## config.mk

```make
export PLATFORM = asap7
export DESIGN_NAME = if_queue
export DESIGN_NICKNAME = d
export VERILOG_FILES = /design/src/rtl/if_queue_pkg.sv /design/src/rtl/if_queue.sv
export SDC_FILE = /design/constraint.sdc
export NUM_CORES = 1
export LEC_CHECK = 0
export ABC_CLOCK_PERIOD_IN_PS = 465
export BUFFER_PORTS_ARGS = -buffer_cell BUFx2_ASAP7_75t_R
export CORE_ASPECT_RATIO = 1.1
export CORE_UTILIZATION = 60
export CORNER = TC
export DETAILED_ROUTE_END_ITERATION = 12
export GPL_TIMING_DRIVEN = 0
export PLACE_DENSITY = 0.85
export SLEW_MARGIN = 20
export SYNTH_ARGS = -nofsm -noshare
export SYNTH_HDL_FRONTEND = slang
export SYNTH_SLANG_ARGS = --single-unit
```

## constraint.sdc

```tcl
# times in ps, capacitances in fF
create_clock -name clk -period 465 [get_ports clk]
set_input_delay 69.75 -clock clk [delete_from_list [all_inputs] [get_ports clk]]
set_output_delay 69.75 -clock clk [all_outputs]
set_load 2 [all_outputs]
```

## src/rtl/if_queue_pkg.sv

```systemverilog
// Shared core definitions used by the fetch/decode instruction queue.
package if_queue_pkg;

  localparam int XLEN = 32;
  localparam logic [XLEN-1:0] CORE_NOP_INST = 32'h0000_0013;

  typedef struct packed {
    logic [XLEN-1:0] pc;
    logic [XLEN-1:0] inst;
  } entry_t;

endpackage

```

## src/rtl/if_queue.sv

```systemverilog
// Fetch-to-decode instruction queue, DEPTH entries; one cycle from push to head, no bypass.
// Backpressure: stall to fetch while full; head held until decode raises id_ready; flush empties.
module if_queue
  import if_queue_pkg::*;
#(
  parameter int              DEPTH    = 4,
  parameter logic [XLEN-1:0] NOP_INST = CORE_NOP_INST
) (
  input  logic            clk,
  input  logic            rstn,
  input  logic [XLEN-1:0] if_pc,
  input  logic [XLEN-1:0] if_inst,
  input  logic            j_flush,
  input  logic            b_flush,
  output logic            stall,
  output logic            id_valid,
  output logic [XLEN-1:0] id_pc,
  output logic [XLEN-1:0] id_inst,
  input  logic            id_ready
);

  localparam int AW = $clog2(DEPTH);
  localparam int CW = AW + 1;

  entry_t        mem [DEPTH];
  entry_t        head;
  logic [AW-1:0] rd_ptr;
  logic [AW-1:0] wr_ptr;
  logic [CW-1:0] count;
  logic          flush;
  logic          push;
  logic          pop;

  assign flush    = j_flush | b_flush;
  assign stall    = (count == CW'(DEPTH));
  assign id_valid = (count != '0);
  // Push is blocked whenever full, even if a pop frees a slot this same cycle.
  assign push     = !flush && !stall;
  assign pop      = id_valid && id_ready && !flush;

  assign head    = mem[rd_ptr];
  assign id_pc   = id_valid ? head.pc   : '0;
  assign id_inst = id_valid ? head.inst : NOP_INST;

  always_ff @(posedge clk) begin
    if (push) begin
      mem[wr_ptr] <= '{pc: if_pc, inst: if_inst};
    end
  end

  // DEPTH is a power of two, so pointers wrap by natural overflow.
  always_ff @(posedge clk or negedge rstn) begin
    if (!rstn) begin
      rd_ptr <= '0;
      wr_ptr <= '0;
      count  <= '0;
    end else if (flush) begin
      rd_ptr <= '0;
      wr_ptr <= '0;
      count  <= '0;
    end else begin
      if (push) wr_ptr <= wr_ptr + 1'b1;
      if (pop)  rd_ptr <= rd_ptr + 1'b1;
      if (push && !pop) begin
        count <= count + 1'b1;
      end else if (pop && !push) begin
        count <= count - 1'b1;
      end
    end
  end

endmodule
```

## asap7_excerpts/config.mk

```make
# Excerpt of asap7/config.mk
# The design's config.mk overrides what is set with ?=.
export DONT_USE_CELLS          = *x1p*_ASAP7* *xp*_ASAP7*
export DONT_USE_CELLS          += SDF* ICG*
export IO_PLACER_H             ?= M4
export IO_PLACER_V             ?= M5
export PLACE_DENSITY ?= 0.60
export MIN_ROUTING_LAYER       ?= M2
export MIN_CLK_ROUTING_LAYER   ?= M4
export MAX_ROUTING_LAYER       ?= M7
```

## asap7_excerpts/tech.lef

```lef
# Excerpt of asap7/lef/asap7_tech_1x_201209.lef
LAYER M1
  TYPE ROUTING ;
  DIRECTION VERTICAL ;
  PITCH 0.036 ;
  WIDTH 0.018 ;
END M1
LAYER M2
  TYPE ROUTING ;
  DIRECTION HORIZONTAL ;
  WIDTH 0.018 ;
  PITCH 0.045 0.036 ;
END M2
LAYER M3
  TYPE ROUTING ;
  DIRECTION VERTICAL ;
  PITCH 0.036 ;
  WIDTH 0.018 ;
END M3
LAYER M4
  TYPE ROUTING ;
  DIRECTION HORIZONTAL ;
  PITCH 0.048 ;
  WIDTH 0.024 ;
END M4
LAYER M5
  TYPE ROUTING ;
  DIRECTION VERTICAL ;
  PITCH 0.048 ;
  WIDTH 0.024 ;
END M5
LAYER M6
  TYPE ROUTING ;
  DIRECTION HORIZONTAL ;
  PITCH 0.064 ;
  WIDTH 0.032 ;
END M6
LAYER M7
  TYPE ROUTING ;
  DIRECTION VERTICAL ;
  PITCH 0.064 ;
  WIDTH 0.032 ;
  TYPE ROUTING ;
  DIRECTION VERTICAL ;
END M7
# Excerpt of asap7/lef/asap7sc7p5t_28_R_1x_220121a.lef
SITE asap7sc7p5t
  CLASS CORE ;
  SIZE 0.054 BY 0.270 ;
END asap7sc7p5t
```

## asap7_excerpts/setRC.tcl

```tcl
# Excerpt of asap7/setRC.tcl
# Resistance in kohm and capacitance in fF, per um of wire. Final timing uses extracted values instead.
set_layer_rc -layer M2 -resistance 4.62311E-02 -capacitance 1.84542E-01
set_layer_rc -layer M3 -resistance 3.63251E-02 -capacitance 1.53955E-01
set_layer_rc -layer M4 -resistance 2.03083E-02 -capacitance 1.89434E-01
set_layer_rc -layer M5 -resistance 1.93005E-02 -capacitance 1.71593E-01
set_layer_rc -layer M6 -resistance 1.18619E-02 -capacitance 1.76146E-01
set_layer_rc -layer M7 -resistance 1.25311E-02 -capacitance 1.47030E-01
set_wire_rc -signal -resistance 3.23151E-02 -capacitance 1.73323E-01
set_wire_rc -clock -resistance 5.13971E-02 -capacitance 1.44549E-01
```

## asap7_excerpts/cells.lib

```liberty
/* An excerpt, not the whole library; the values are those that the flow read. Cells: for some kinds
   of gate, the type with the most total area after synthesis of run 1. Some cells of the worst
   setup path after synthesis of run 1 are included. Delay tables are given for some arcs of that
   path, cut to the rows and columns near its slews and loads. Where several tables fit an arc's
   edges, the slowest sets its delay; tables that set no delay on this path are left out. The other
   tables are samples, cut to their first index points. Units and nominal conditions, the same in
   each file, are given once. Everything else is left out. */
/* asap7/lib/NLDM/asap7sc7p5t_AO_RVT_TT_nldm_211120.lib.gz */
library (asap7sc7p5t_AO_RVT_TT_nldm_211120) {
  delay_model : table_lookup;
  capacitive_load_unit (1,ff);
  leakage_power_unit : "1pW";
  time_unit : "1ps";
  voltage_unit : "1V";
  input_threshold_pct_fall : 50;
  input_threshold_pct_rise : 50;
  nom_temperature : 25;
  nom_voltage : 0.7;
  output_threshold_pct_fall : 50;
  output_threshold_pct_rise : 50;
  slew_lower_threshold_pct_fall : 10;
  slew_lower_threshold_pct_rise : 10;
  slew_upper_threshold_pct_fall : 90;
  slew_upper_threshold_pct_rise : 90;
  operating_conditions (PVT_0P7V_25C) {
    process : 1;
    temperature : 25;
    voltage : 0.7;
  }
  lu_table_template (delay_template_7x7_x1) {
    variable_1 : input_net_transition;
    variable_2 : total_output_net_capacitance;
  }
  cell (AO21x1_ASAP7_75t_R) {
    area : 0.08748;
    pin (Y) {
      direction : output;
      function : "(A1 * A2) + (B)";
      max_capacitance : 46.08;
      timing () {
        related_pin : "B";
        timing_sense : positive_unate;
        timing_type : combinational;
        when : "(!A1 * A2)";
        cell_fall (delay_template_7x7_x1) {
          index_1 ("5, 10, 20, 40");
          index_2 ("1.44, 2.88");
          values ( \
            "23.8612, 29.1279", \
            "25.1099, 30.3734", \
            "27.6486, 32.9208", \
            "32.0751, 37.433" \
          );
        }
      }
    }
    pin (A1) {
      direction : input;
      capacitance : 0.556025;
      rise_capacitance : 0.556025;
      fall_capacitance : 0.547479;
    }
    pin (A2) {
      direction : input;
      capacitance : 0.57002;
      rise_capacitance : 0.57002;
      fall_capacitance : 0.56961;
    }
    pin (B) {
      direction : input;
      capacitance : 0.570737;
      rise_capacitance : 0.56451;
      fall_capacitance : 0.570737;
    }
  }
  cell (AOI21x1_ASAP7_75t_R) {
    area : 0.11664;
    leakage_power () {
      value : 126.959;
    }
    pin (Y) {
      direction : output;
      function : "(!A1 * !B) + (!A2 * !B)";
      max_capacitance : 23.04;
    }
    pin (A1) {
      direction : input;
      capacitance : 1.11252;
      rise_capacitance : 1.09883;
      fall_capacitance : 1.11252;
    }
    pin (A2) {
      direction : input;
      capacitance : 0.963289;
      rise_capacitance : 0.963289;
      fall_capacitance : 0.962465;
    }
    pin (B) {
      direction : input;
      capacitance : 1.13437;
      rise_capacitance : 1.13437;
      fall_capacitance : 1.1324;
    }
  }
}
/* asap7/lib/NLDM/asap7sc7p5t_OA_RVT_TT_nldm_211120.lib.gz */
library (asap7sc7p5t_OA_RVT_TT_nldm_211120) {
  lu_table_template (delay_template_7x7_x1) {
    variable_1 : input_net_transition;
    variable_2 : total_output_net_capacitance;
  }
  cell (OA211x2_ASAP7_75t_R) {
    area : 0.11664;
    leakage_power () {
      value : 158.446;
    }
    pin (Y) {
      direction : output;
      function : "(A1 * B * C) + (A2 * B * C)";
      max_capacitance : 92.16;
      timing () {
        related_pin : "B";
        timing_sense : positive_unate;
        timing_type : combinational;
        when : "(A1 * !A2 * C)";
        cell_rise (delay_template_7x7_x1) {
          index_1 ("20, 40, 80");
          index_2 ("1.44, 2.88, 5.76");
          values ( \
            "30.5514, 34.6914, 41.607", \
            "35.2752, 39.3389, 46.2939", \
            "41.9264, 46.1961, 53.2508" \
          );
        }
      }
    }
    pin (A1) {
      direction : input;
      capacitance : 0.488092;
      rise_capacitance : 0.483123;
      fall_capacitance : 0.488092;
    }
    pin (A2) {
      direction : input;
      capacitance : 0.516908;
      rise_capacitance : 0.516651;
      fall_capacitance : 0.516908;
    }
    pin (B) {
      direction : input;
      capacitance : 0.393812;
      rise_capacitance : 0.393812;
      fall_capacitance : 0.387549;
    }
    pin (C) {
      direction : input;
      capacitance : 0.404454;
      rise_capacitance : 0.404454;
      fall_capacitance : 0.395856;
    }
  }
}
/* asap7/lib/NLDM/asap7sc7p5t_SEQ_RVT_TT_nldm_220123.lib */
library (asap7sc7p5t_SEQ_RVT_TT_nldm_220123) {
  lu_table_template (delay_template_7x7) {
    variable_1 : input_net_transition;
    variable_2 : total_output_net_capacitance;
  }
  power_lut_template (passive_power_template_7x1) {
    variable_1 : input_transition_time;
  }
  cell (DFFASRHQNx1_ASAP7_75t_R) {
    area : 0.37908;
    pin (QN) {
      direction : output;
      function : "IQN";
      max_capacitance : 46.08;
      timing () {
        related_pin : "CLK";
        timing_sense : non_unate;
        timing_type : rising_edge;
        cell_fall (delay_template_7x7) {
          index_1 ("5, 10, 20");
          index_2 ("2.88, 5.76");
          values ( \
            "67.2161, 80.6453", \
            "68.9454, 82.3745", \
            "72.3062, 85.7377" \
          );
        }
      }
    }
    pin (CLK) {
      direction : input;
      capacitance : 0.462899;
      rise_capacitance : 0.462899;
      fall_capacitance : 0.461096;
    }
    pin (D) {
      direction : input;
      capacitance : 0.561679;
      rise_capacitance : 0.561679;
      fall_capacitance : 0.558755;
    }
    pin (RESETN) {
      direction : input;
      capacitance : 0.73979;
      rise_capacitance : 0.73979;
      fall_capacitance : 0.737324;
    }
    pin (SETN) {
      direction : input;
      capacitance : 1.07945;
      rise_capacitance : 1.07724;
      fall_capacitance : 1.07945;
    }
    ff (IQN,IQNN) {
      clear : "!SETN";
      clocked_on : "CLK";
      next_state : "!D";
      preset : "!RESETN";
    }
  }
  cell (DFFHQNx1_ASAP7_75t_R) {
    area : 0.2916;
    leakage_power () {
      value : 229.737;
    }
    pin (QN) {
      direction : output;
      function : "IQN";
      max_capacitance : 46.08;
    }
    pin (CLK) {
      direction : input;
      capacitance : 0.474736;
      rise_capacitance : 0.474467;
      fall_capacitance : 0.474736;
      internal_power () {
        when : "(!D * !QN)";
        fall_power (passive_power_template_7x1) {
          index_1 ("5, 10, 20");
          values ( \
            "0.573837, 0.570405, 0.564506" \
          );
        }
      }
    }
    pin (D) {
      direction : input;
      capacitance : 0.558822;
      rise_capacitance : 0.558822;
      fall_capacitance : 0.555706;
    }
    ff (IQN,IQNN) {
      clocked_on : "CLK";
      next_state : "!D";
    }
  }
}
/* asap7/lib/NLDM/asap7sc7p5t_SIMPLE_RVT_TT_nldm_211120.lib.gz */
library (asap7sc7p5t_SIMPLE_RVT_TT_nldm_211120) {
  lu_table_template (delay_template_7x7_x1) {
    variable_1 : input_net_transition;
    variable_2 : total_output_net_capacitance;
  }
  cell (FAx1_ASAP7_75t_R) {
    area : 0.20412;
    pin (CON) {
      direction : output;
      function : "(!A * !B) + (!A * !CI) + (!B * !CI)";
      max_capacitance : 46.08;
    }
    pin (SN) {
      direction : output;
      function : "(A * B * !CI) + (A * !B * CI) + (!A * B * CI) + (!A * !B * !CI)";
      max_capacitance : 46.08;
      timing () {
        related_pin : "CI";
        timing_sense : positive_unate;
        timing_type : combinational;
        when : "(!A * B)";
        cell_fall (delay_template_7x7_x1) {
          index_1 ("5, 10, 20");
          index_2 ("0.72, 1.44, 2.88, 5.76");
          values ( \
            "36.7449, 50.4959, 77.5302, 131.435", \
            "38.0219, 51.8179, 79.0035, 132.937", \
            "40.9192, 54.6979, 82.2491, 136.04" \
          );
        }
      }
    }
    pin (A) {
      direction : input;
      capacitance : 1.82696;
      rise_capacitance : 1.82329;
      fall_capacitance : 1.82696;
    }
    pin (B) {
      direction : input;
      capacitance : 1.99671;
      rise_capacitance : 1.99586;
      fall_capacitance : 1.99671;
    }
    pin (CI) {
      direction : input;
      capacitance : 1.49446;
      rise_capacitance : 1.4923;
      fall_capacitance : 1.49446;
    }
  }
  cell (NAND2x1_ASAP7_75t_R) {
    area : 0.08748;
    leakage_power () {
      value : 91.2355;
    }
    pin (Y) {
      direction : output;
      function : "(!A) + (!B)";
      max_capacitance : 46.08;
    }
    pin (A) {
      direction : input;
      capacitance : 0.990183;
      rise_capacitance : 0.990183;
      fall_capacitance : 0.953971;
    }
    pin (B) {
      direction : input;
      capacitance : 0.990331;
      rise_capacitance : 0.988843;
      fall_capacitance : 0.990331;
    }
  }
  cell (NAND2x2_ASAP7_75t_R) {
    area : 0.1458;
    pin (Y) {
      direction : output;
      function : "(!A) + (!B)";
      max_capacitance : 92.16;
      timing () {
        related_pin : "A";
        timing_sense : negative_unate;
        timing_type : combinational;
        cell_rise (delay_template_7x7_x1) {
          index_1 ("40, 80");
          index_2 ("2.88, 5.76");
          values ( \
            "25.2834, 32.0861", \
            "34.6813, 43.8463" \
          );
        }
      }
    }
    pin (A) {
      direction : input;
      capacitance : 1.92205;
      rise_capacitance : 1.92205;
      fall_capacitance : 1.84754;
    }
    pin (B) {
      direction : input;
      capacitance : 2.03952;
      rise_capacitance : 2.03814;
      fall_capacitance : 2.03952;
    }
  }
  cell (NOR2x1_ASAP7_75t_R) {
    area : 0.08748;
    leakage_power () {
      value : 82.0628;
    }
    pin (Y) {
      direction : output;
      function : "(!A * !B)";
      max_capacitance : 46.08;
      timing () {
        related_pin : "B";
        timing_sense : negative_unate;
        timing_type : combinational;
        cell_fall (delay_template_7x7_x1) {
          index_1 ("10, 20, 40");
          index_2 ("2.88, 5.76");
          values ( \
            "16.4448, 25.7787", \
            "19.867, 29.299", \
            "26.2043, 36.3938" \
          );
        }
      }
    }
    pin (A) {
      direction : input;
      capacitance : 1.00136;
      rise_capacitance : 0.963743;
      fall_capacitance : 1.00136;
    }
    pin (B) {
      direction : input;
      capacitance : 1.01718;
      rise_capacitance : 1.01718;
      fall_capacitance : 1.01471;
    }
  }
  cell (OR3x1_ASAP7_75t_R) {
    area : 0.08748;
    pin (Y) {
      direction : output;
      function : "(A) + (B) + (C)";
      max_capacitance : 46.08;
      timing () {
        related_pin : "C";
        timing_sense : positive_unate;
        timing_type : combinational;
        cell_fall (delay_template_7x7_x1) {
          index_1 ("20, 40");
          index_2 ("0.72, 1.44, 2.88");
          values ( \
            "31.1625, 34.7543, 40.6799", \
            "34.8504, 38.4776, 44.4442" \
          );
        }
      }
    }
    pin (A) {
      direction : input;
      capacitance : 0.591509;
      rise_capacitance : 0.591509;
      fall_capacitance : 0.589412;
    }
    pin (B) {
      direction : input;
      capacitance : 0.553062;
      rise_capacitance : 0.541743;
      fall_capacitance : 0.553062;
    }
    pin (C) {
      direction : input;
      capacitance : 0.553348;
      rise_capacitance : 0.540973;
      fall_capacitance : 0.553348;
    }
  }
}
```

### Yosys cells after proc, flatten, opt, wreduce, memory -nomap -nowiden

Memories as Yosys holds them, arrays and structs flattened.
Cells that the tools add are included.
W data, S select, Z words.

* eq/ne operators: 1
* add/subtract/negate cells: 4
* bitwise gates (word level): 1
* mux-type cells: 11
* reductions and logical operators: 13

Operators by type and width (count)
* $mux W32: 2
* $mux W3: 3
* $mux W2: 4
* $reduce_bool A3 Y1: 2
* $logic_and A1 B1 Y1: 5
* $add A2 B1 Y2 const B: 2
* $logic_not A1 Y1: 4
* $reduce_bool A2 Y1: 2
* $add A3 B1 Y3 const B: 1
* $eq A3 B3 Y1 const B: 1
* $sub A3 B1 Y3 const B: 1
* $mux W1: 2
* $or A1 B1 Y1: 1

* flip-flop bits (word level): 7
* word-level logic and storage cells: 34
* input port bits: 69
* output and inout port bits: 66
* memories kept: 1
* memory bits (writable): 256

Memory list
* mem: depth 4, bits a word 64, read ports 1, clocked after memory_dff 0, wr ports 1, RTL line if_queue.sv:25 `entry_t mem [DEPTH];`

### Logic depth before layout (Yosys ltp)

Gate-level depths: netlist of run 1.

* depth after elaboration: 8
* gate-level depth with buffers: 8
* gate-level depth less buffers: 8

### Least setup slack after synthesis of run 1

No wires, ideal clock.

* kind: reg2reg
* from: reg count[1]
* to: reg count[1]
* stages on the path, launching flop included: 8
* path buffers: 0
* library setup time: 20.0 ps
* slack: 139.4 ps
* arrival time: 305.6 ps
* path through: DFFASRHQNx1 -> NAND2x2 -> NOR2x1 -> OR3x1 -> AO21x1 -> FAx1 -> OAI21x1 -> OA211x2

* elaborated cells between the ends (all ways): 16

RTL lines
* start, declared: RTL line if_queue.sv:29 `logic [CW-1:0] count;`
* start signal, assigned: RTL line if_queue.sv:65 `count <= count + 1'b1;`
* start signal, assigned: RTL line if_queue.sv:67 `count <= count - 1'b1;`
* $eq A3 B3 Y1 (*): RTL line if_queue.sv:35 `assign stall = (count == CW'(DEPTH));`
* named net stall: RTL line if_queue.sv:15 `output logic stall,`
* $logic_not A1 Y1 (*): RTL line if_queue.sv:38 `assign push = !flush && !stall;`
* $logic_and A1 B1 Y1 (*): RTL line if_queue.sv:38
* $logic_and A1 B1 Y1 or $logic_not A1 Y1 (tied branches): RTL line if_queue.sv:64, if_queue.sv:66
* $mux W3 or $logic_and A1 B1 Y1 (tied branches): RTL line if_queue.sv:64, if_queue.sv:66
* $mux W3 or $reduce_bool A3 Y1 (tied branches)

The timed path passes the listed nets; every way through them passes the cells marked *. The select of a mux whose other input is x is not followed.
A chain may end at the register's enable or synchronous reset.

### Worst setup path after layout of run 1

* from: reg count[1]
* to: out id_inst[14]

* longest elaborated chain between the ends: 2

Ends and longest elaborated chain
* $reduce_bool A3 Y1: RTL line if_queue.sv:36 `assign id_valid = (count != '0);`
* $mux W32: RTL line if_queue.sv:43 `assign id_inst = id_valid ? head.inst : NOP_INST;`
* end, declared: RTL line if_queue.sv:18 `output logic [XLEN-1:0] id_inst,`

Every way passes these cells.

### Cells and area after synthesis of run 1, for the excerpt's cell types

Instances and area
* DFFHQNx1: count 256, area of all instances 74.650 µm²
* OA211x2: count 135, area of all instances 15.746 µm²
* AOI21x1: count 129, area of all instances 15.047 µm²
* AO21x1: count 143, area of all instances 12.510 µm²
* NAND2x1: count 130, area of all instances 11.372 µm²
* NOR2x1: count 130, area of all instances 11.372 µm²
* DFFASRHQNx1: count 7, area of all instances 2.654 µm²
* OR3x1: count 6, area of all instances 0.525 µm²
* FAx1: count 1, area of all instances 0.204 µm²
* NAND2x2: count 1, area of all instances 0.146 µm²
* types not in the excerpt (21): count 451, area of all instances 40.722 µm²
* all cells: count 1389, area of all instances 184.947 µm²

### Cell delays on the worst setup path before layout of run 1

No wires, ideal clock.

* kind: reg2reg
* launch clock arrival: 0.0 ps

Arcs
* DFFASRHQNx1: pins CLK -> QN, transitions rise -> fall, slew at the input 0.0 ps, load 4.07 fF, arc delay 71.0 ps, arrival at the output 71.0 ps
* NAND2x2: pins A -> Y, transitions fall -> rise, slew at the input 45.7 ps, load 3.65 fF, arc delay 28.5 ps, arrival at the output 99.6 ps
* NOR2x1: pins B -> Y, transitions rise -> fall, slew at the input 30.8 ps, load 4.86 fF, arc delay 30.1 ps, arrival at the output 129.6 ps
* OR3x1: pins C -> Y, transitions fall -> fall, slew at the input 38.9 ps, load 0.57 fF, arc delay 33.9 ps, arrival at the output 163.5 ps
* AO21x1: pins B -> Y, transitions fall -> fall, slew at the input 11.4 ps, load 1.49 fF, arc delay 25.7 ps, arrival at the output 189.2 ps
* FAx1: pins CI -> SN, transitions fall -> fall, slew at the input 15.0 ps, load 2.23 fF, arc delay 68.3 ps, arrival at the output 257.5 ps
* OAI21x1: pins A1 -> Y, transitions fall -> rise, slew at the input 54.3 ps, load 0.39 fF, arc delay 19.7 ps, arrival at the output 277.1 ps
* OA211x2: pins B -> Y, transitions rise -> rise, slew at the input 21.9 ps, load 0.56 fF, arc delay 28.5 ps, arrival at the output 305.6 ps

* arrival time: 305.6 ps
* data required time: 445.0 ps
* slack: 139.4 ps

==> impl_metrics.toml, run 1 <==
[status]
status = "complete, no violations"

[placed_design]
dp_hpwl_um = 2705
placedCellCount = 1663
port_buffers = 134
gp_congestion = 0.5435
dpl_cell_area_sq_um = 198.9

[pwr]
ir_worst_vdd_mv = 5.781
p_int_mw = 1.559
switching_share_pct = 27.93
seqPwrFrac_pct = 49.8
clockPowerShare_pct = 23.7
power_switching_mw = 0.6042
p_comb_share_pct = 26.4
power_density_nw_per_um2 = 10250
p_leak_nw = 194.4

[finish]
drive_gt1_share_pct = 42.29
fin_nets = 1699
syn_to_final_growth_pct = 14.10
diodes = 0
fin_cells = 1782
fin_area_sq_um = 211.0

[logic_synthesis]
netlist_area_sq_um = 184.9
syn_inst = 1389
synth.distinct_cells = 31
synth_ff_type = "DFFHQNx1"
postSynthAreaPerCell_sq_um = 0.1332
synthesis.yosys.warnings = 1
ys_seq_area_share_pct = 41.80
ys_ff_latch = 263
async_flop_share_pct = 2.662

[timing]
fmax_mhz = 2294
setup_violations = 0
fin_skew_ps = 7.577
min_period_over_period_pct = 93.76
worst_pin_slew_ps = 92.50
tns_ps = 0
rsz0062_at_grt = "no"
finalHoldViolCount = 0
maxSlewViolCount = 0
slew_headroom_pct = 71.10
min_period_ps = 436.0

[clocking]
cts_tree = "done"
cts_resized = 0
path_clk_slew_ps = 16
htree_levels = 1
clkSinkCount = 263
clk_latency_ps = 101
cts_setup_buffers = 0
cts_made_buffers = 31
clk_path_buf_depth = 3
root_buffer = "BUFx4"

[worst_setup_path]
path_class = "flip-flop to output pin"
cp.arrival_ps = 366
max_stage_delay_ps = 78
startpoint_type = "flip-flop"
slowest_stage = "DFFASRHQNx1"
cp_max_fo = 10
endpoint_kind = "output pin"
worstPathCellList = "AND3x1 -> INVx2 -> BUFx2 -> OA21x2 -> BUFx2"
cp.required_ps = 395
path_common_cell = "BUFx2"

[grt]
grt_usage_pct = 12.39
grt_pass1_vias = 12428
grt_pass1_wl_um = 6149
grt_max_degree = 15
grt-ovfl-total = 0

[routing]
via_count = 13179
first_iter_violations = 216
ant_nets = 0
routed_wl_um = 3944
drcViolationCount = 0
vias_per_cell = 7.396
wl_m2_um = 1380
first_pass_iters = 4
dr_wl_m4_um = 434
wl_m3_um = 2009
wire_per_inst_um = 2.213

[floorplanning]
initial_core_util_pct = 61.27
dieArea_sq_um = 382.5
num_io_pins = 135
fp.coreArea_sq_um = 301.9
rows = 67
fp.dieW_um = 18.74
fp.dieH_um = 20.41

[run]
max-cap-violations = 0

[min_path]
hp-class = "primary input to flip-flop"
## per-layer routing
layer	vias to the layer above	global-route usage (%)	share of wire, %
M1	5133	-	-
M2	7114	27.36	35
M3	808	27.25	51
M4	124	2.684	11
M5	0	2.452	3.0
M6	0	0	0
M7	-	0	0
## area by class of cell
type	instances	area (sq um)
Buffer	120	14.84
Clock buffer	52	7.261
Fill cell	1610	90.82
Inverter	136	5.963
Multi-Input combinational cell	869	86.79
Sequential cell	263	77.30
Tap cell	134	3.907
Tie cell	7	0.3062
Timing Repair Buffer	201	14.65
## Yosys cell counts, drive strengths merged (2+ instances only)
master | count | area, sq um
OR2 | 2 | 0.1750
AND3 | 4 | 0.3499
OA211 | 135 | 15.75
AND2 | 5 | 0.5249
DFFASRHQN | 7 | 2.654
AO21 | 258 | 24.25
AOI21 | 129 | 15.05
BUF | 120 | 14.84
INV | 136 | 5.963
NAND2 | 131 | 11.52
NOR2 | 131 | 11.52
OA21 | 62 | 6.328
OAI21 | 2 | 0.2333
OR3 | 6 | 0.5249
DFFHQN | 256 | 74.65
## layout by cell type (no fill, tap or decap), types with 6 or more instances in the layout
master / count
BUFx2: 259
DFFHQNx1: 256
AO21x1: 143
INVx1: 135
OA211x2: 135
NAND2x1: 130
NOR2x1: 130
AOI21x1: 129
AO21x2: 115
OA21x2: 62
BUFx8: 28
BUFx3: 24
BUFx12f: 21
BUFx6f: 16
BUFx4f: 14
DFFASRHQNx1: 7
TIEHIx1: 7
OR3x1: 6
## power groups by stage
stage | registers (mW) | clock network, mW | logic (mW)
CTS | 1.08 | 0.514 | 0.572
global route | 1.09 | 0.536 | 0.600
global placement | 1.10 | 0 | 0.551
floorplan | 1.09 | 0 | 0.475
finish | 1.08 | 0.514 | 0.571
detailed placement | 1.10 | 0 | 0.560
## critical path, delay by kind of cell (launching register included)
| kind | cells | cell delay, ps |
|---|---|---|
| AO/OA/AOI/OAI | 1 | 27 |
| buffers and inverters | 3 | 98 |
| flip-flops | 1 | 78 |
| AND/OR/NAND/NOR | 1 | 56 |
## per-stage QoR
| stage | util [%] | worst slack [ps] | power, mW | hold WS (ps) |
|---|---|---|---|---|
| global route | 69.91 | 13.66 | 2.225 | 2.935 |
| floorplan | - | 139.4 | 1.562 | 48.59 |
| detailed placement | 65.89 | 119.9 | 1.660 | 67.71 |
| CTS | 69.91 | 29.04 | 2.165 | 6.552 |
| finish | 69.91 | 29.01 | 2.163 | 8.562 |
| global placement | 65.89 | 124.4 | 1.646 | 67.04 |
## flip-flops by register name, summed over array words and instances (netlist names)
| signal | cells |
|---|---|
| count | 3 |
| mem | 256 |
| rd_ptr | 2 |
| wr_ptr | 2 |
## path summary, 6_finish.rpt
| kind | end | slack [ps] | cells past startpoint | start |
|---|---|---|---|---|
| max in group asynchronous | rd_ptr[1] | 432 | 4 | rstn |
| worst min register to register | mem[1][8] | 67 | 2 | mem[1][8] |
| worst max-delay path | id_inst[14] | 29 | 5 | count[1] |
| worst min-delay path | mem[1][39] | 9 | 3 | if_pc[7] |
| min in group asynchronous | wr_ptr[0] | 13 | 4 | rstn |
| worst max register to register | count[1] | 116 | 7 | count[1] |
## logic make-up after synthesis
kind of cell / count (synthesis) / share of synthesized area (%)
DFF: 263 / 41.80
and+or+nand+nor: 281 / 13.43
AOI/OAI and AO/OA: 586 / 33.31
other: 1 / 0.02365
buffers and inverters: 256 / 11.25
adders and majority gates: 1 / 0.1104
xor gates and xnor gates: 1 / 0.08672
## what timing repair did
item | CTS | global route
hold buffers | 67 | 0
hold endpoints to repair | 263 | 0
setup endpoints to repair | 0 | 0
No activity file was read; power rests on OpenSTA's default activity.
==> run 2, diff against run 1 <==
--- a/config.mk
+++ b/config.mk
@@ -13,7 +13,9 @@
 export DETAILED_ROUTE_END_ITERATION = 12
 export GPL_TIMING_DRIVEN = 0
 export PLACE_DENSITY = 0.85
+export REMOVE_ABC_BUFFERS = 1
 export SLEW_MARGIN = 20
 export SYNTH_ARGS = -nofsm -noshare
 export SYNTH_HDL_FRONTEND = slang
 export SYNTH_SLANG_ARGS = --single-unit
+export TNS_END_PERCENT = 30
==> impl_metrics.toml, run 2 (synthesis gave the netlist of run 1 again) <==
[worst_setup_path]
cp.required_ps = 395
startpoint = "rd_ptr[0]"
slowest_stage = "DFFASRHQNx1"
endpoint_kind = "output pin"
cp.arrival_ps = 383
max_stage_delay_ps = 68
path_common_cell = "BUFx3"
cp_max_fo = 14
r2r-start = "wr_ptr[0]"
path_class = "flip-flop to output pin"
startpoint_type = "flip-flop"
worstPathCellList = "BUFx3 -> BUFx6f -> BUFx12f -> BUFx3 -> BUFx3 -> BUFx6f -> NAND2x1 -> OA211x2 -> OA21x2 -> BUFx2"

[finish]
fin_nets = 1669
diodes = 0
final_cell_mix = "DFFHQNx1 (256), BUFx2 (212), AO21x1 (143)"
reg_top3 = "mem x256, count x3"
layout_commonest_cell = "DFFHQNx1"
regMostFlops = "mem"
fin_area_sq_um = 213.6
syn_to_final_growth_pct = 15.47
largest_reg_flops = 256
drive_gt1_share_pct = 41.79

[floorplanning]
num_io_pins = 135
fp.dieH_um = 20.41
initial_core_util_pct = 61.27
fp.dieW_um = 18.74
fp.coreArea_sq_um = 301.9
rows = 67
dieArea_sq_um = 382.5

[run]
max-cap-violations = 0

[routing]
ant_nets = 0
vias_per_cell = 7.353
first_iter_violations = 263
wire_per_inst_um = 2.078
dr_wl_m4_um = 425
first_pass_iters = 4
via_count = 12897
routed_wl_um = 3645
drcViolationCount = 0
wl_m2_um = 1327
wl_m3_um = 1775

[placed_design]
gp_congestion = 0.5277
port_buffers = 134
dp_hpwl_um = 2434
pre_cts_ws_ps = 62.02
dpl_cell_area_sq_um = 197.4

[status]
status = "complete, no violations"

[grt]
grt_pass1_wl_um = 5703
grt-ovfl-total = 0
grt_usage_pct = 11.29
grt_max_degree = 65
grt_pass1_vias = 11872

[timing]
tns_ps = 0
worst_slack_ps = 12.63
min_period_over_period_pct = 97.28
fin_skew_ps = 7.939
maxSlewViolCount = 0
worst_pin_slew_ps = 109.3
fmax_mhz = 2211
finalHoldViolCount = 0
slew_headroom_pct = 65.84
setup_violations = 0
rsz0062_at_grt = "yes"
min_period_ps = 452.4
whs_ps = 7.376

[pwr]
power_density_nw_per_um2 = 10210
p_leak_nw = 203.8
ir_worst_vdd_mv = 5.955

[clocking]
htree_levels = 1
cts_tree = "done"
root_buffer = "BUFx4"
clk_latency_ps = 101
clkSinkCount = 263
cts_made_buffers = 30
clk_path_buf_depth = 3
path_clk_slew_ps = 16

[min_path]
hp-class = "primary input to flip-flop"
min_from = "j_flush"
[run 2: cell count changes in the layout (fill, tap and decap cells not counted), sizes merged]
cell and change:
BUF -28
[run 2: worst max-delay path, delay by kind of cell, from the launching register on]
family | cells | cell delay (ps)
AND/OR/NAND/NOR | 1 | 16
flip-flops | 1 | 68
buffers and inverters | 7 | 143
AO/OA/AOI/OAI | 2 | 47
[run 2: routing by layer]
layer / vias to the layer above / GRT usage [%] / part of all wire (%)
M1: 5075 / - / -
M2: 6937 / 26.99 / 36
M3: 767 / 23.27 / 49
M4: 118 / 2.041 / 12
M5: 0 / 2.548 / 3.2
M6: 0 / 0 / 0
M7: - / 0 / 0
[run 2: layout make-up]
type,count,area [sq um]
tie cells,7,0.3062
clock buffers,53,7.421
flip-flops and latches,263,77.30
fillers,1441,88.30
multi-input cells,869,87.10
inverters,136,6.051
repair buffers,292,31.46
well taps,134,3.907
[run 2: metrics by stage]
stage,utilization [%],cells,power (mW)
6_report,70.75,1754,2.181
5_1_grt,70.75,1754,2.246
4_1_cts,69.86,1734,2.175
3_5_place_dp,65.41,1608,1.663
3_3_place_gp,60.97,1543,1.643
2_1_floorplan,-,1275,1.555
[run 2: power breakdown]
| group | internal, mW | switching, mW | leakage [nW] |
|---|---|---|---|
| sequential | 0.943 | 0.136 | 59.0 |
| combinational | 0.346 | 0.237 | 135 |
| clock | 0.288 | 0.229 | 9.57 |
[run 2: what timing repair did]
| item | in CTS | in global routing |
|---|---|---|
| cloned | 1 | 4 |
| resized for setup | 6 | 18 |
| endpoints found under the setup margin | 57 | 44 |
| hold buffers | 67 | 1 |
| setup buffers | 7 | 15 |
| endpoints found under the hold margin | 263 | 3 |
| pin swaps | 0 | 2 |
[run 2: final timing paths]
kind,to,slack [ps],cells past startpoint
worst max-delay path,id_pc[23],13,10
worst min-delay path,rd_ptr[0],7,3
worst max register to register,wr_ptr[1],65,8
worst min register to register,mem[1][62],67,2
max in group asynchronous,count[1],436,4
min in group asynchronous,wr_ptr[0],9,4
==> run 3, diff against run 2 <==
--- a/config.mk
+++ b/config.mk
@@ -5,6 +5,7 @@
 export SDC_FILE = /design/constraint.sdc
 export NUM_CORES = 1
 export LEC_CHECK = 0
+export ABC_AREA = 1
 export ABC_CLOCK_PERIOD_IN_PS = 465
 export BUFFER_PORTS_ARGS = -buffer_cell BUFx2_ASAP7_75t_R
 export CORE_ASPECT_RATIO = 1.1
==> impl_metrics.toml, run 3 <==
[finish]
fin_cells = 1750
nFillCells = 1470
fin_util_pct = 69.85
diodes = 0
syn_to_final_growth_pct = 15.04
fin_nets = 1663
reg_top3 = "mem x256, count x3"
layout_commonest_cell = "AO21x1"
largest_reg_flops = 256
drive_gt1_share_pct = 29.27
regMostFlops = "mem"
final_cell_mix = "AO21x1 (383), DFFHQNx1 (256), BUFx2 (211)"

[worst_setup_path]
cp_max_fo = 47
max_stage_delay_ps = 67
worstPathCellList = "BUFx3 -> BUFx6f -> BUFx6f -> INVx5 -> BUFx24 -> OR4x2 -> BUFx6f -> BUFx6f -> BUFx6f -> BUFx6f -> NAND2x1 -> OA21x2"
cp.required_ps = 551
path_buf_inv = 9
cp.arrival_ps = 553
endpoint_kind = "flip-flop"
path_class = "flip-flop to flip-flop"
path_common_cell = "BUFx6f"
r2r_slack_ps = -2
reg2reg_depth = 12
reg2reg_to = "mem[1][61]"
critPathTopFamily = "buffers and inverters"
startpoint_type = "flip-flop"
slowest_stage = "OR4x2"
r2r-start = "wr_ptr[1]"

[pwr]
p_leak_nw = 196.4
seqPwrFrac_pct = 47.6
clockPowerShare_pct = 24.1
power_density_nw_per_um2 = 11050
p_comb_share_pct = 28.3
ir_worst_vdd_mv = 5.668
power_switching_mw = 0.6444
switching_share_pct = 27.85
p_int_mw = 1.670

[timing]
min_period_ps = 466.6
worst_slack_ps = -1.572
fin_skew_ps = 7.882
slew_headroom_pct = 73.04
min_period_over_period_pct = 100.3
maxSlewViolCount = 0
worst_pin_slew_ps = 86.27
fmax_mhz = 2143
finalHoldViolCount = 0
setup_violations = 2

[routing]
wire_per_inst_um = 2.072
wl_m2_um = 1283
dr_wl_m4_um = 406
ant_nets = 0
drcViolationCount = 0
vias_per_cell = 7.530
wl_m3_um = 1828
first_iter_violations = 296
routed_wl_um = 3626
via_count = 13177
first_pass_iters = 4

[clocking]
clk_path_buf_depth = 3
root_buffer = "BUFx4"
clkSinkCount = 263
clk_latency_ps = 103
path_clk_slew_ps = 17
htree_levels = 1
cts_tree = "done"
cts_made_buffers = 31

[status]
violations = "setup timing"
status = "complete, but fails checks"

[logic_synthesis]
synth.distinct_cells = 31
netlist.area_leader.share_pct = 41.00
synthesis.yosys.warnings = 1
synth_area_leaders = "DFFHQNx1 (41%), AO21x1 (18%), NAND2x1 (9.5%)"
synth_common_cells = "AO21x1 (383), DFFHQNx1 (256), NAND2x1 (198)"
synth_top_cell_by_area = "DFFHQNx1"
postSynthAreaPerCell_sq_um = 0.1295
async_flop_share_pct = 2.662
ys_ff_latch = 263
syn_inst = 1406
yosysMostFrequentCell = "AO21x1"
synth_ff_type = "DFFHQNx1"
netlist_area_sq_um = 182.1
ys_seq_area_share_pct = 42.45

[grt]
grt_usage_pct = 11.50
grt_max_degree = 55
grt_pass1_vias = 12300
grt-ovfl-total = 0
grt_pass1_wl_um = 5824

[min_path]
hp-class = "primary input to asynchronous set/reset pin"

[placed_design]
port_buffers = 134
gp_congestion = 0.5251
dp_hpwl_um = 2373
placedCellCount = 1615

[run]
max-cap-violations = 0

[floorplanning]
initial_core_util_pct = 60.72
num_io_pins = 135
fp.coreArea_sq_um = 299.9
rows = 67
fp.dieW_um = 18.61
fp.dieH_um = 20.27
dieArea_sq_um = 377.2
[run 3: changes by cell type after synthesis, sizes merged, moves of 3 or more]
| cell | previous run | this run |
|---|---|---|
| NAND2 | 131 | 200 |
| NOR2 | 131 | 8 |
| AOI21 | 129 | 66 |
| AND2 | 5 | 1 |
| AND3 | 4 | 1 |
| AO21 | 258 | 383 |
| OA21 | 62 | 125 |
| OR3 | 6 | 69 |
| INV | 136 | 83 |
| BUF | 120 | 126 |
| OA211 | 135 | 3 |
| OAI21 | 2 | 67 |
[run 3: cells by family after synthesis]
group | Yosys count | share of synthesized area [%]
other | 1 | 0.02402
adders and majority gates | 1 | 0.1121
and+or+nand+nor | 286 | 13.98
AOI/OAI and AO/OA | 646 | 34.34
DFF | 263 | 42.45
buffers and inverters | 209 | 9.088
[run 3: what timing repair did]
action	in CTS	in global routing
hold buffers	67	0
endpoints found under the setup margin	109	52
resized for setup	4	1
endpoints found under the hold margin	196	0
pin swaps	1	1
setup buffers	5	7
[run 3: cell type report]
| cell class | instances | area, sq um | area share [%] |
|---|---|---|---|
| sequential | 263 | 77.30 | 36.90 |
| timing repair buffer | 274 | 27.66 | 13.20 |
| inverter | 83 | 3.893 | 1.858 |
| clock buffer | 56 | 8.179 | 3.905 |
| multi-input combinational | 933 | 88.24 | 42.12 |
| tie | 7 | 0.3062 | 0.1462 |
| tap | 134 | 3.907 | 1.865 |
[run 3: power groups by stage]
stage / sequential [mW] / clock [mW] / combinational [mW]
after global routing: 1.11 / 0.583 / 0.685
after detailed placement: 1.13 / 0 / 0.637
after floorplan: 1.11 / 0 / 0.527
final: 1.10 / 0.558 / 0.654
after CTS: 1.10 / 0.560 / 0.652
after global placement: 1.13 / 0 / 0.627
[run 3: worst reg2reg max path: cells and delay by family, from the launching register on]
| kind | cells | stage delay (ps) |
|---|---|---|
| and+or+nand+nor | 2 | 104 |
| buffers and inverters | 9 | 269 |
| DFF | 1 | 55 |
| AOI/OAI and AO/OA | 1 | 23 |
[run 3: layer usage]
layer | global-route usage (%) | vias up | share of wire, %
M1 | - | 5122 | -
M2 | 26.62 | 7087 | 35
M3 | 24.48 | 843 | 50
M4 | 2.221 | 125 | 11
M5 | 2.429 | 0 | 3.0
M6 | 0 | 0 | 0
M7 | 0 | - | 0
[run 3: metrics by stage]
step	worst slack (ps)	hold WS, ps	total power, mW	setup TNS (ps)	instance area (sq um)
after CTS	2.652	4.106	2.314	0	208.9
after detailed placement	-31.28	61.30	1.762	-1070	195.3
final	-1.572	8.152	2.314	-1.884	209.5
after floorplan	-709.2	48.59	1.642	-147825	169.5
after global routing	-5.342	0.3346	2.379	-17.85	209.5
after global placement	-1119	61.05	1.755	-263471	183.2
[run 3: worst max path at each step]
stage                          from          to  cells after the start
after floorplan           wr_ptr[1]   wr_ptr[1]                      3
after global placement    wr_ptr[1]   mem[1][7]                      4
after detailed placement    j_flush   mem[2][6]                     10
after CTS                 wr_ptr[1]  mem[1][61]                     11
after global routing      wr_ptr[1]  mem[1][61]                     12
final                     wr_ptr[1]  mem[1][61]                     12
